$ cat src/rtl/ad9958_spi_responder_if.sv
// AD9958 serial-port pin bundle: SPI pins plus the I/O update and master reset strobes.
// The controller drives every pin (master); the responder only observes them (slave).
interface ad9958_spi_responder_if;
   logic       dds_sclk;
   logic       dds_cs_n;
   logic [3:0] dds_sdio;
   logic       dds_master_reset;
   logic       dds_io_update;

   modport master (
      output dds_sclk, dds_cs_n, dds_sdio, dds_master_reset, dds_io_update
   );

   modport slave (
      input dds_sclk, dds_cs_n, dds_sdio, dds_master_reset, dds_io_update
   );
endinterface

$ cat src/rtl/ad9958_spi_responder.sv
// Device-side model of the AD9958 serial write port: oversamples the pins, decodes
// instruction/data frames into per-channel shadows and commits them on I/O update.
//
// Pin bundle (pins): every pin is level-sampled through SYNC_STAGES flops; there is no
// valid/ready handshake. A frame is qualified by dds_cs_n low, each data group is
// qualified by a synchronized dds_sclk rise, and dds_io_update acts on its rising edge.
module ad9958_spi_responder #(
   parameter int SYNC_STAGES = 2
) (
   input  logic                  clock,
   input  logic                  reset,
   ad9958_spi_responder_if.slave pins,
   output logic [7:0]            csr,
   output logic [23:0]           fr1,
   output logic [15:0]           fr2,
   output logic [23:0]           cfr_ch0,
   output logic [23:0]           cfr_ch1,
   output logic [31:0]           ftw_ch0,
   output logic [31:0]           ftw_ch1,
   output logic [23:0]           acr_ch0,
   output logic [23:0]           acr_ch1,
   output logic                  write_done,
   output logic [4:0]            write_addr,
   output logic                  frame_error,
   output logic [1:0]            dbg_state_o
);
   typedef enum logic [1:0] {S_IDLE = 2'd0, S_INSTR = 2'd1, S_DATA = 2'd2, S_DISCARD = 2'd3} state_e;

   // Synchronizer lane layout: {io_update, master_reset, cs_n, sclk, sdio[3:0]}
   localparam logic [7:0]  PIN_IDLE    = 8'h20;
   localparam logic [7:0]  CSR_DEFAULT = 8'hF0;
   localparam logic [23:0] CFR_DEFAULT = 24'h000302;

   function automatic logic [2:0] reg_len(input logic [4:0] a);
      case (a)
         5'h00:   reg_len = 3'd1;
         5'h01:   reg_len = 3'd3;
         5'h02:   reg_len = 3'd2;
         5'h03:   reg_len = 3'd3;
         5'h04:   reg_len = 3'd4;
         5'h05:   reg_len = 3'd2;
         5'h06:   reg_len = 3'd3;
         default: reg_len = 3'd0;
      endcase
   endfunction

   logic [SYNC_STAGES-1:0][7:0] pin_sync_q;
   logic [7:0] pin_s;
   logic       sclk_prev_q, iou_prev_q;
   logic       sclk_rise, iou_rise, cs_s, mr_s;
   logic [3:0] sdio_s;

   always_ff @(posedge clock) begin
      if (reset) begin
         pin_sync_q  <= {SYNC_STAGES{PIN_IDLE}};
         sclk_prev_q <= 1'b0;
         iou_prev_q  <= 1'b0;
      end else begin
         pin_sync_q  <= {pin_sync_q[SYNC_STAGES-2:0], pins.dds_io_update, pins.dds_master_reset,
                         pins.dds_cs_n, pins.dds_sclk, pins.dds_sdio};
         sclk_prev_q <= pin_s[4];
         iou_prev_q  <= pin_s[7];
      end
   end

   assign pin_s     = pin_sync_q[SYNC_STAGES-1];
   assign sdio_s    = pin_s[3:0];
   assign sclk_rise = pin_s[4] & ~sclk_prev_q;
   assign cs_s      = pin_s[5];
   assign mr_s      = pin_s[6];
   assign iou_rise  = pin_s[7] & ~iou_prev_q;

   state_e      state_q, state_d;
   logic [5:0]  bit_cnt_q, bit_cnt_d;
   logic [31:0] shift_q, shift_d;
   logic [4:0]  addr_q, addr_d;
   logic [2:0]  len_q, len_d;
   logic [7:0]  csr_q, csr_d;
   logic [23:0] fr1_sh_q, fr1_sh_d, fr1_q, fr1_d;
   logic [15:0] fr2_sh_q, fr2_sh_d, fr2_q, fr2_d;
   logic [23:0] cfr0_sh_q, cfr0_sh_d, cfr0_q, cfr0_d;
   logic [23:0] cfr1_sh_q, cfr1_sh_d, cfr1_q, cfr1_d;
   logic [31:0] ftw0_sh_q, ftw0_sh_d, ftw0_q, ftw0_d;
   logic [31:0] ftw1_sh_q, ftw1_sh_d, ftw1_q, ftw1_d;
   logic [23:0] acr0_sh_q, acr0_sh_d, acr0_q, acr0_d;
   logic [23:0] acr1_sh_q, acr1_sh_d, acr1_q, acr1_d;
   logic        write_done_q, write_done_d;
   logic [4:0]  write_addr_q, write_addr_d;
   logic        frame_error_q, frame_error_d;

   logic        wide, lsb_first;
   logic [5:0]  cnt_next;
   logic [31:0] word_v;

   assign wide      = (csr_q[2:1] == 2'b11);
   assign lsb_first = csr_q[0];

   always_comb begin
      state_d       = state_q;
      bit_cnt_d     = bit_cnt_q;
      shift_d       = shift_q;
      addr_d        = addr_q;
      len_d         = len_q;
      csr_d         = csr_q;
      fr1_sh_d      = fr1_sh_q;
      fr2_sh_d      = fr2_sh_q;
      cfr0_sh_d     = cfr0_sh_q;
      cfr1_sh_d     = cfr1_sh_q;
      ftw0_sh_d     = ftw0_sh_q;
      ftw1_sh_d     = ftw1_sh_q;
      acr0_sh_d     = acr0_sh_q;
      acr1_sh_d     = acr1_sh_q;
      fr1_d         = fr1_q;
      fr2_d         = fr2_q;
      cfr0_d        = cfr0_q;
      cfr1_d        = cfr1_q;
      ftw0_d        = ftw0_q;
      ftw1_d        = ftw1_q;
      acr0_d        = acr0_q;
      acr1_d        = acr1_q;
      write_done_d  = 1'b0;
      write_addr_d  = write_addr_q;
      frame_error_d = 1'b0;
      cnt_next      = bit_cnt_q + (wide ? 6'd4 : 6'd1);

      // The word is always assembled in the low bits; shift_q is cleared at each word start
      word_v = shift_q;
      if (lsb_first) begin
         if (wide) word_v[bit_cnt_q[4:0] +: 4] = sdio_s;
         else      word_v[bit_cnt_q[4:0]]      = sdio_s[0];
      end else begin
         word_v = wide ? {shift_q[27:0], sdio_s} : {shift_q[30:0], sdio_s[0]};
      end

      case (state_q)
         S_IDLE: begin
            if (!cs_s) begin
               state_d   = S_INSTR;
               bit_cnt_d = '0;
               shift_d   = '0;
            end
         end
         S_INSTR, S_DATA: begin
            if (cs_s) begin
               state_d       = S_IDLE;
               bit_cnt_d     = '0;
               shift_d       = '0;
               frame_error_d = (bit_cnt_q != 6'd0);
            end else if (sclk_rise) begin
               bit_cnt_d = cnt_next;
               shift_d   = word_v;
               if (state_q == S_INSTR) begin
                  if (cnt_next == 6'd8) begin
                     bit_cnt_d = '0;
                     shift_d   = '0;
                     if (word_v[7] || (reg_len(word_v[4:0]) == 3'd0)) begin
                        frame_error_d = 1'b1;
                        state_d       = S_DISCARD;
                     end else begin
                        addr_d  = word_v[4:0];
                        len_d   = reg_len(word_v[4:0]);
                        state_d = S_DATA;
                     end
                  end
               end else if (cnt_next == {len_q, 3'b000}) begin
                  bit_cnt_d    = '0;
                  shift_d      = '0;
                  state_d      = S_INSTR;
                  write_done_d = 1'b1;
                  write_addr_d = addr_q;
                  case (addr_q)
                     5'h00: csr_d    = word_v[7:0];
                     5'h01: fr1_sh_d = word_v[23:0];
                     5'h02: fr2_sh_d = word_v[15:0];
                     5'h03: begin
                        if (csr_q[6]) cfr0_sh_d = word_v[23:0];
                        if (csr_q[7]) cfr1_sh_d = word_v[23:0];
                     end
                     5'h04: begin
                        if (csr_q[6]) ftw0_sh_d = word_v;
                        if (csr_q[7]) ftw1_sh_d = word_v;
                     end
                     5'h06: begin
                        if (csr_q[6]) acr0_sh_d = word_v[23:0];
                        if (csr_q[7]) acr1_sh_d = word_v[23:0];
                     end
                     default: ;
                  endcase
               end
            end
         end
         S_DISCARD: begin
            if (cs_s) state_d = S_IDLE;
         end
         default: state_d = S_IDLE;
      endcase

      // Commit from the shadow next-values so a write finishing this cycle is included
      if (iou_rise) begin
         fr1_d  = fr1_sh_d;
         fr2_d  = fr2_sh_d;
         cfr0_d = cfr0_sh_d;
         cfr1_d = cfr1_sh_d;
         ftw0_d = ftw0_sh_d;
         ftw1_d = ftw1_sh_d;
         acr0_d = acr0_sh_d;
         acr1_d = acr1_sh_d;
      end
   end

   always_ff @(posedge clock) begin
      if (reset || mr_s) begin
         state_q       <= S_IDLE;
         bit_cnt_q     <= '0;
         shift_q       <= '0;
         addr_q        <= '0;
         len_q         <= '0;
         csr_q         <= CSR_DEFAULT;
         fr1_sh_q      <= '0;
         fr2_sh_q      <= '0;
         cfr0_sh_q     <= CFR_DEFAULT;
         cfr1_sh_q     <= CFR_DEFAULT;
         ftw0_sh_q     <= '0;
         ftw1_sh_q     <= '0;
         acr0_sh_q     <= '0;
         acr1_sh_q     <= '0;
         fr1_q         <= '0;
         fr2_q         <= '0;
         cfr0_q        <= CFR_DEFAULT;
         cfr1_q        <= CFR_DEFAULT;
         ftw0_q        <= '0;
         ftw1_q        <= '0;
         acr0_q        <= '0;
         acr1_q        <= '0;
         write_done_q  <= 1'b0;
         write_addr_q  <= '0;
         frame_error_q <= 1'b0;
      end else begin
         state_q       <= state_d;
         bit_cnt_q     <= bit_cnt_d;
         shift_q       <= shift_d;
         addr_q        <= addr_d;
         len_q         <= len_d;
         csr_q         <= csr_d;
         fr1_sh_q      <= fr1_sh_d;
         fr2_sh_q      <= fr2_sh_d;
         cfr0_sh_q     <= cfr0_sh_d;
         cfr1_sh_q     <= cfr1_sh_d;
         ftw0_sh_q     <= ftw0_sh_d;
         ftw1_sh_q     <= ftw1_sh_d;
         acr0_sh_q     <= acr0_sh_d;
         acr1_sh_q     <= acr1_sh_d;
         fr1_q         <= fr1_d;
         fr2_q         <= fr2_d;
         cfr0_q        <= cfr0_d;
         cfr1_q        <= cfr1_d;
         ftw0_q        <= ftw0_d;
         ftw1_q        <= ftw1_d;
         acr0_q        <= acr0_d;
         acr1_q        <= acr1_d;
         write_done_q  <= write_done_d;
         write_addr_q  <= write_addr_d;
         frame_error_q <= frame_error_d;
      end
   end

   assign csr         = csr_q;
   assign fr1         = fr1_q;
   assign fr2         = fr2_q;
   assign cfr_ch0     = cfr0_q;
   assign cfr_ch1     = cfr1_q;
   assign ftw_ch0     = ftw0_q;
   assign ftw_ch1     = ftw1_q;
   assign acr_ch0     = acr0_q;
   assign acr_ch1     = acr1_q;
   assign write_done  = write_done_q;
   assign write_addr  = write_addr_q;
   assign frame_error = frame_error_q;
   assign dbg_state_o = state_q;
endmodule

$ cat src/flat_wrapper.sv
// flat-port wrapper written by rule: the top's interface ports become plain ports
module ad9958_spi_responder_flat 
#(
   parameter int SYNC_STAGES = 2
)
  (clock, reset, csr, fr1, fr2, cfr_ch0, cfr_ch1, ftw_ch0, ftw_ch1, acr_ch0, acr_ch1, write_done, write_addr, frame_error, dbg_state_o, pins_dds_sclk, pins_dds_cs_n, pins_dds_sdio, pins_dds_master_reset, pins_dds_io_update);
  ad9958_spi_responder_if pins_i ();
  input  logic clock;
  input  logic reset;
  output logic [7:0] csr;
  output logic [23:0] fr1;
  output logic [15:0] fr2;
  output logic [23:0] cfr_ch0;
  output logic [23:0] cfr_ch1;
  output logic [31:0] ftw_ch0;
  output logic [31:0] ftw_ch1;
  output logic [23:0] acr_ch0;
  output logic [23:0] acr_ch1;
  output logic write_done;
  output logic [4:0] write_addr;
  output logic frame_error;
  output logic [1:0] dbg_state_o;
  input wire logic [$bits(pins_i.dds_sclk)-1:0] pins_dds_sclk;
  input wire logic [$bits(pins_i.dds_cs_n)-1:0] pins_dds_cs_n;
  input wire logic [$bits(pins_i.dds_sdio)-1:0] pins_dds_sdio;
  input wire logic [$bits(pins_i.dds_master_reset)-1:0] pins_dds_master_reset;
  input wire logic [$bits(pins_i.dds_io_update)-1:0] pins_dds_io_update;
  assign pins_i.dds_sclk = pins_dds_sclk;
  assign pins_i.dds_cs_n = pins_dds_cs_n;
  assign pins_i.dds_sdio = pins_dds_sdio;
  assign pins_i.dds_master_reset = pins_dds_master_reset;
  assign pins_i.dds_io_update = pins_dds_io_update;
  ad9958_spi_responder #(.SYNC_STAGES(SYNC_STAGES)) u_core (.clock(clock), .reset(reset), .pins(pins_i), .csr(csr), .fr1(fr1), .fr2(fr2), .cfr_ch0(cfr_ch0), .cfr_ch1(cfr_ch1), .ftw_ch0(ftw_ch0), .ftw_ch1(ftw_ch1), .acr_ch0(acr_ch0), .acr_ch1(acr_ch1), .write_done(write_done), .write_addr(write_addr), .frame_error(frame_error), .dbg_state_o(dbg_state_o));
endmodule
$ cat config.mk
export PLATFORM = ihp-sg13g2
export DESIGN_NAME = ad9958_spi_responder_flat
export DESIGN_NICKNAME = d
export VERILOG_FILES = /design/src/rtl/ad9958_spi_responder_if.sv /design/src/rtl/ad9958_spi_responder.sv /design/src/flat_wrapper.sv
export SDC_FILE = /design/constraint.sdc
export NUM_CORES = 1
export LEC_CHECK = 0
export BUFFER_PORTS_ARGS = -buffer_cell sg13g2_buf_2
export CAP_MARGIN = 20
export CORE_MARGIN = 25
export CORE_UTILIZATION = 32
export DETAILED_ROUTE_END_ITERATION = 8
export PLACE_DENSITY = 0.54
export SKIP_CTS_REPAIR_TIMING = 1
export SLEW_MARGIN = 10
export SYNTH_ARGS = -nofsm -noshare
export SYNTH_HDL_FRONTEND = slang
export SYNTH_SLANG_ARGS = --single-unit
$ cat constraint.sdc
create_clock -name clock -period 1.8 [get_ports clock]
set_input_delay 0.54 -clock clock [delete_from_list [all_inputs] [get_ports clock]]
set_output_delay 0.54 -clock clock [all_outputs]
set_load 0.01 [all_outputs]
==> reports/qor.txt, run 1 <==
DP Cell Count: 3667
Vias per cell: 5.60
Final setup violation count: 6
Crit-path max FO: 8
Fillers: 8467
Most frequent CP cell: buf_8
Gpl congestion: 0.543
Final hold viol count: 0
CP top delay family: buffers and inverters
Status: finished, violations left
CTS Sinks: 481
Synthesized instance count: 2655
DRT Pass-1 Iters: 5
Starting Density: 32.2%
Area of the mapped netlist: 44300 um^2
Synth warn: 1
Cell variety after synth: 39
DR WL/cell: 30.8 um
Via count of the routed design: 21464
Num ports: 227
Clock skew: 10.9 ps
Max Clk Rate: 0.548 GHz
Syn_area_per_cell: 16.7 um^2
Period utilisation layout: 101%
Critical path depth in cells: 12
N_diodes: 0
Worst hold path class: register to register
Kind of critical path: register to register
Dpl ws: -334 ps
Crit Reg-Reg Endpoint: u_core.cfr_ch1[9]$_SDFFE_PP1P_
Initial antenna violation count: 0
Storage cell area: 23600 um^2
Leakage: 5280 nW
Max-cap violations: 0
Share of layout cells above drive strength 1: 20.4%
Endpoint class of the critical path: register
# DRC: 0
CP cell instances: buf_8 > buf_16 > nor4_2 > xnor2_1 > buf_1 > o21ai_1 > a21oi_1 > a221oi_1 > buf_8 > buf_8 > nor2_2 > nor3_1
Die width: 422 um
Nets@finish: 3842
Worst slew margin: 86.1%
Area of the multi-input gates: 17500 um^2
Critical path launch point type: register
Worst setup path end: u_core.cfr_ch1[9]$_SDFFE_PP1P_
R2R setup slack: -30 ps
VDD IR max: 0.00937 V
Max-fanout violation count: 1
Antenna-violating nets left: 0
Clock slew at reported path FFs: 20 ps
Worst hold slack: 258 ps
# port buffers: 226
RSZ-0062 raised after global routing: yes
Routed Metal4 length: 4320 um
Post-synthesis register bit count: 481
Post-synth top flop: dfrbpq_1
CP startpoint: u_core.bit_cnt_q[3]$_SDFFE_PP0P_
R2r startpoint: u_core.bit_cnt_q[3]$_SDFFE_PP0P_
# Taps: 0
CTS H-tree depth: 4
First-pass GRT wire length: 170000 um
Die ar.: 178000 um^2
Reg2Reg Depth: 12
Die H: 422 um
Sequential area share after synthesis: 53.2%
Final WS setup: -25.1 ps
Min cycle time layout: 1830 ps
Tot GR Track Use: 8.48%
Placement row count: 98
Worst Tran Pin Value: 348 ps
Largest net degree at the start of global routing: 17
Drt first-iter violations: 1181
Worst Path Buf+Inv: 5
Setup TNS: -66.0 ps
Critical path's largest stage delay: 220 ps
Number of CTS-inserted buffers: 78
Latest clock arrival within the worst-skew pair: 340 ps
Layout area overhead: 32.1%
CTS max path bufs: 3
Total congestion overflow: 0
CTS tree: built
Crit path DAT: 2030 ps
Root Driver: buf_16
Core box area: 137000 um^2
Metal3 Wirelength: 54400 um
Vias in the first global route: 21722
Slowest CP cell: a221oi_1
Final wirelength: 118000 um
Violated checks: fanout limit, setup timing
Metal2 WL: 59200 um
DPL Wire Length: 93600 um
Layout Cells excl Fill: 3835
WP data required: 2000 ps
Power Dens Cells: 433 nW/um^2
Final Util: 42.5%
Slew Viols, Final: 0
## worst register-to-register path: stages (launching register included)
cell and delay [ps]:
dfrbpq_2 190, buf_8 90, buf_16 80, nor4_2 190, xnor2_1 210, buf_1 120
o21ai_1 120, a21oi_1 140, a221oi_1 220, buf_8 160, buf_8 90, nor2_2 30
nor3_1 70
## cell type report
type	count	share of cell area, %
clock buffers	82	6.36
clock inverters	1	0.00931
inverters	33	0.317
multi-input cells	1817	29.9
flip-flops and latches	481	40.3
tie cells	481	5.97
repair buffers	940	17.1
## report_power, final
group | switching [mW] | internal [mW] | total, mW
clock | 3.40 | 6.62 | 10.0
sequential | 0.0469 | 14.6 | 14.6
combinational | 0.468 | 0.214 | 0.682
## registers in the layout, summed over array words and instances (netlist names), 6 cells and up
register,count
u_core.pin_sync_q,8
u_core.ftw_ch0,32
u_core.acr_ch1,24
u_core.csr,8
u_core.acr0_sh_q,24
u_core.fr2_sh_q,16
u_core.shift_q,32
u_core.acr1_sh_q,24
u_core.cfr_ch1,24
u_core.pin_s,8
u_core.fr2,16
u_core.fr1_sh_q,24
u_core.acr_ch0,24
u_core.cfr_ch0,24
u_core.ftw1_sh_q,32
u_core.cfr1_sh_q,24
u_core.cfr0_sh_q,24
u_core.ftw_ch1,32
u_core.ftw0_sh_q,32
u_core.bit_cnt_q,6
u_core.fr1,24
## cell families (layout without fill, tap and decap cells)
kind of cell | Yosys count | in the layout | synth area share [%]
and+or+nand+nor | 1115 | 1115 | 21.2
other | 1 | 481 | 0.0164
DFF | 481 | 481 | 53.2
muxes | 76 | 76 | 3.35
AOI/OAI and AO/OA | 614 | 614 | 13.4
xor gates and xnor gates | 12 | 12 | 0.394
buffers and inverters | 356 | 1056 | 8.35
## through the flow
step / cell area (um^2) / total power [mW]
3_5_place_dp: 53100 / 15.4
3_3_place_gp: 53100 / 15.4
4_1_cts: 56800 / 25.4
6_report: 58500 / 25.3
5_1_grt: 58500 / 25.9
2_1_floorplan: 47700 / 15.1
## cell usage after synthesis (10+ instances only)
cell type  instances  area share (%)
buf_4             58             1.9
or2_1             24            0.49
nand3b_1          11            0.32
a22oi_1           43             1.1
nand4_1           17            0.42
or3_1             10            0.29
inv_1             33            0.41
dfrbpq_1         481              53
nand3_1          185             3.8
buf_8             37             2.0
a221oi_1          32             1.0
and3_1            10            0.29
mux2_1            70             2.9
nand2_1          384             6.3
a21oi_2           17            0.56
buf_2             60             1.2
nand2b_1          28            0.57
nor3_1            53             1.1
nor2_1           193             3.2
o21ai_1          206             4.2
a21oi_1          309             6.3
and2_1            76             1.6
nor2b_1           84             1.7
buf_1            167             2.7
## routing by layer
metal,track usage (%),vias to the layer above,part of all wire [%]
Metal5,0,-,0.083
Metal4,0.204,8,3.7
Metal3,14.3,487,46
Metal2,19.9,9699,50
Metal1,-,11270,-
## how the worst min path moves through the flow
stage	start	to	slack (ps)	cells past startpoint
2_1_floorplan	u_core.pin_sync_q[0]$_SDFF_PP0_	u_core.pin_s[0]$_SDFF_PP0_	250	1
3_3_place_gp	u_core.pin_sync_q[7]$_SDFF_PP0_	u_core.pin_s[7]$_SDFF_PP0_	250	1
3_5_place_dp	u_core.pin_sync_q[7]$_SDFF_PP0_	u_core.pin_s[7]$_SDFF_PP0_	250	1
4_1_cts	u_core.pin_sync_q[7]$_SDFF_PP0_	u_core.pin_s[7]$_SDFF_PP0_	260	1
5_1_grt	u_core.pin_sync_q[7]$_SDFF_PP0_	u_core.pin_s[7]$_SDFF_PP0_	270	1
6_report	u_core.pin_sync_q[6]$_SDFF_PP0_	u_core.pin_s[6]$_SDFF_PP0_	260	1
## cells in the final DEF, fill, tap and decap left out, types with 7 or more instances in the layout
master,instances
o21ai_1,206
a221oi_1,32
dfrbpq_1,474
dfrbpq_2,7
inv_1,33
buf_1,394
nand3_1,185
nor2_1,182
nand2b_1,26
tiehi,481
nor3_1,50
a21oi_2,69
mux2_1,70
and3_1,9
a22oi_1,43
xnor2_1,7
nand4_1,17
nor2_2,19
buf_2,358
nor3_2,11
and2_1,76
nand3b_1,11
nor2b_1,80
a21oi_1,257
nand2_1,361
nand2_2,29
buf_8,114
or2_1,24
buf_16,87
buf_4,69
or3_1,9
Power figures use the tool's default switching activity.
==> run 2: changes to the inputs <==
--- a/config.mk
+++ b/config.mk
@@ -7,9 +7,11 @@
 export LEC_CHECK = 0
 export BUFFER_PORTS_ARGS = -buffer_cell sg13g2_buf_2
 export CAP_MARGIN = 20
+export CORE_ASPECT_RATIO = 0.8
 export CORE_MARGIN = 25
 export CORE_UTILIZATION = 32
 export DETAILED_ROUTE_END_ITERATION = 8
+export GPL_TIMING_DRIVEN = 0
 export PLACE_DENSITY = 0.54
 export SKIP_CTS_REPAIR_TIMING = 1
 export SLEW_MARGIN = 10
==> run 2 against run 1 <==
  * The flow still finishes with violations (fanout limit, setup timing)
  * Clock power hardly changed
  * Combinational power is 26% higher
  * Clock skew is 1.8 ps higher
==> reports/qor.txt, run 2 (synthesized netlist as in run 1, its figures left out) <==
Status: finished, violations left
Violated checks: fanout limit, setup timing
Drt first-iter violations: 1439 (+22%)
Period utilisation layout: 114% (+13 points)
Vias per cell: 5.95 (+6.3%)
Worst slew margin: 81.6% (-4.5 points)
Setup TNS: -41000 ps (-40930 ps)
Power Dens Cells: 389 nW/um^2 (-10%)
CTS Sinks: 481 (unchanged)
Routed Metal4 length: 7640 um (+77%)
Worst hold slack: 255 ps (-2.99 ps)
RSZ-0062 raised after global routing: yes
Placement row count: 87 (-11%)
Layout area overhead: 48.7%
Largest net degree at the start of global routing: 17 (unchanged)
Commonest non-fill, non-tap cell in the layout: tiehi
Core box area: 137000 um^2 (-0.66%)
Die ar.: 178000 um^2 (+0.13%)
Final Util: 48.2% (+5.7 points)
Max Clk Rate: 0.485 GHz (-11%)
Nets@finish: 3929 (+2.3%)
Commonest cells after routing, fill and taps aside: tiehi, dfrbpq_1, buf_1
# port buffers: 226 (unchanged)
Slew Viols, Final: 0 (unchanged)
CP cell instances: buf_8 > buf_16 > buf_16 > buf_16 > buf_16 > mux2_2 > nand3b_1 > a221oi_1 > a221oi_1 > a221oi_1 > buf_2 > buf_16 > a21oi_2 > a21oi_2
Pwr Total: 25.6 mW (+1.0%)
Clock skew: 12.7 ps (+1.83 ps)
Min cycle time layout: 2060 ps (+235 ps)
Critical path launch point type: register
Final Instance Area: 65800 um^2 (+13%)
Slowest CP cell: a221oi_1
Die width: 466 um (+10%)
Clock slew at reported path FFs: 30 ps (about the same)
Vias in the first global route: 22293 (+2.6%)
Fillers: 7793 (-8.0%)
DRT Pass-1 Iters: 5 (unchanged)
N_diodes: 0 (unchanged)
Worst Hold End: u_core.pin_s[3]$_SDFF_PP0_
Kind of critical path: register to register
Tot GR Track Use: 10.4% (+1.9 points)
DPL Wire Length: 117000 um (+25%)
DP Cell Count: 3573 (-2.6%)
Crit path DAT: 2270 ps (+240 ps)
Placed instance area: 51300 um^2 (-3.3%)
Hold Path Stages: 1 (unchanged)
# DRC: 0 (unchanged)
Critical path's largest stage delay: 260 ps (+40 ps)
Metal2 WL: 68200 um (+15%)
Final setup violation count: 386 (+380)
First-pass GRT wire length: 199000 um (+18%)
Hold_sp: u_core.pin_sync_q[3]$_SDFF_PP0_
Num ports: 227 (unchanged)
Gpl congestion: 0.545 (+0.31%)
Leakage: 4990 nW (-5.5%)
Metal3 Wirelength: 75800 um (+39%)
Total congestion overflow: 0 (unchanged)
Final hold viol count: 0 (unchanged)
Max-cap violations: 0 (unchanged)
Dpl ws: -1600 ps (-1260 ps)
Worst hold path class: register to register
WP data required: 2010 ps (about the same)
Antenna-violating nets left: 0 (unchanged)
Crit Reg-Reg Endpoint: u_core.fr1[8]$_SDFFE_PP0P_
Final WS setup: -261 ps (-235 ps)
Most frequent CP cell: buf_16
Starting Density: 32.4% (+0.21 points)
# Taps: 0 (unchanged)
Number of CTS-inserted buffers: 78 (unchanged)
Reg2Reg Depth: 14 (+2)
Final wirelength: 153000 um (+30%)
Max-fanout violation count: 1 (unchanged)
Via count of the routed design: 23329 (+8.7%)
Worst Tran Pin Value: 462 ps (+114 ps)
Die H: 383 um (-9.3%)
Latest clock arrival within the worst-skew pair: 340 ps (about the same)
Crit-path max FO: 8 (unchanged)
Layout Cells excl Fill: 3922 (+2.3%)
DR WL/cell: 39.0 um (+27%)
Share of layout cells above drive strength 1: 33.1% (+13 points)
CTS H-tree depth: 4 (unchanged)
R2R setup slack: -260 ps (-240 ps)
Endpoint class of the critical path: register
CTS max path bufs: 3 (unchanged)
Initial antenna violation count: 0 (unchanged)
VDD IR max: 0.0239 V (+160%)
CTS tree: built
Root Driver: buf_16
R2r startpoint: u_core.bit_cnt_q[0]$_SDFFE_PP0P_
run 2: area by class of cell:
cell class / count / area [um^2] / share of cell area [%]
flip-flops and latches: 481 / 23600 / 35.8
clock buffers: 82 / 3720 / 5.65
multi-input cells: 1817 / 19200 / 29.1
plain buffers: 303 / 4540 / 6.90
clock inverters: 1 / 5.44 / 0.00827
repair buffers: 724 / 11100 / 16.9
inverters: 33 / 234 / 0.356
tie cells: 481 / 3490 / 5.30
run 2: worst max-delay path, delay by kind of cell, from the launching register on:
family | cells | cell delay (ps)
AND/OR/NAND/NOR | 1 | 140
flip-flops | 1 | 180
buffers and inverters | 7 | 640
AO/OA/AOI/OAI | 5 | 800
multiplexers | 1 | 170
run 2: worst max-delay path by stage:
stage,from,end,slack (ps),cells after the start
final,u_core.bit_cnt_q[0]$_SDFFE_PP0P_,u_core.fr1[8]$_SDFFE_PP0P_,-260,14
after global routing,u_core.bit_cnt_q[0]$_SDFFE_PP0P_,u_core.fr1[8]$_SDFFE_PP0P_,-300,14
after CTS,u_core.bit_cnt_q[2]$_SDFFE_PP0P_,u_core.ftw_ch1[9]$_SDFFE_PP0P_,-1620,17
after detailed placement,u_core.bit_cnt_q[2]$_SDFFE_PP0P_,u_core.ftw_ch1[9]$_SDFFE_PP0P_,-1600,17
after global placement,reset,u_core.ftw1_sh_q[19]$_SDFF_PP0_,-810,7
after floorplan,u_core.bit_cnt_q[1]$_SDFFE_PP0P_,u_core.len_q[2]$_SDFFE_PP0P_,150,12
run 2: where the power goes:
group | internal (mW) | switching [mW]
logic | 0.217 | 0.643
clock network | 6.62 | 3.49
registers | 14.6 | 0.0359
run 2: layer usage:
metal   vias up  part of all wire, %  global-route usage, %
Metal1    11421                    -                      -
Metal2    10955                   45                   21.4
Metal3      867                   50                   19.6
Metal5        -                 0.91                  0.205
Metal4       86                  5.0                  0.421
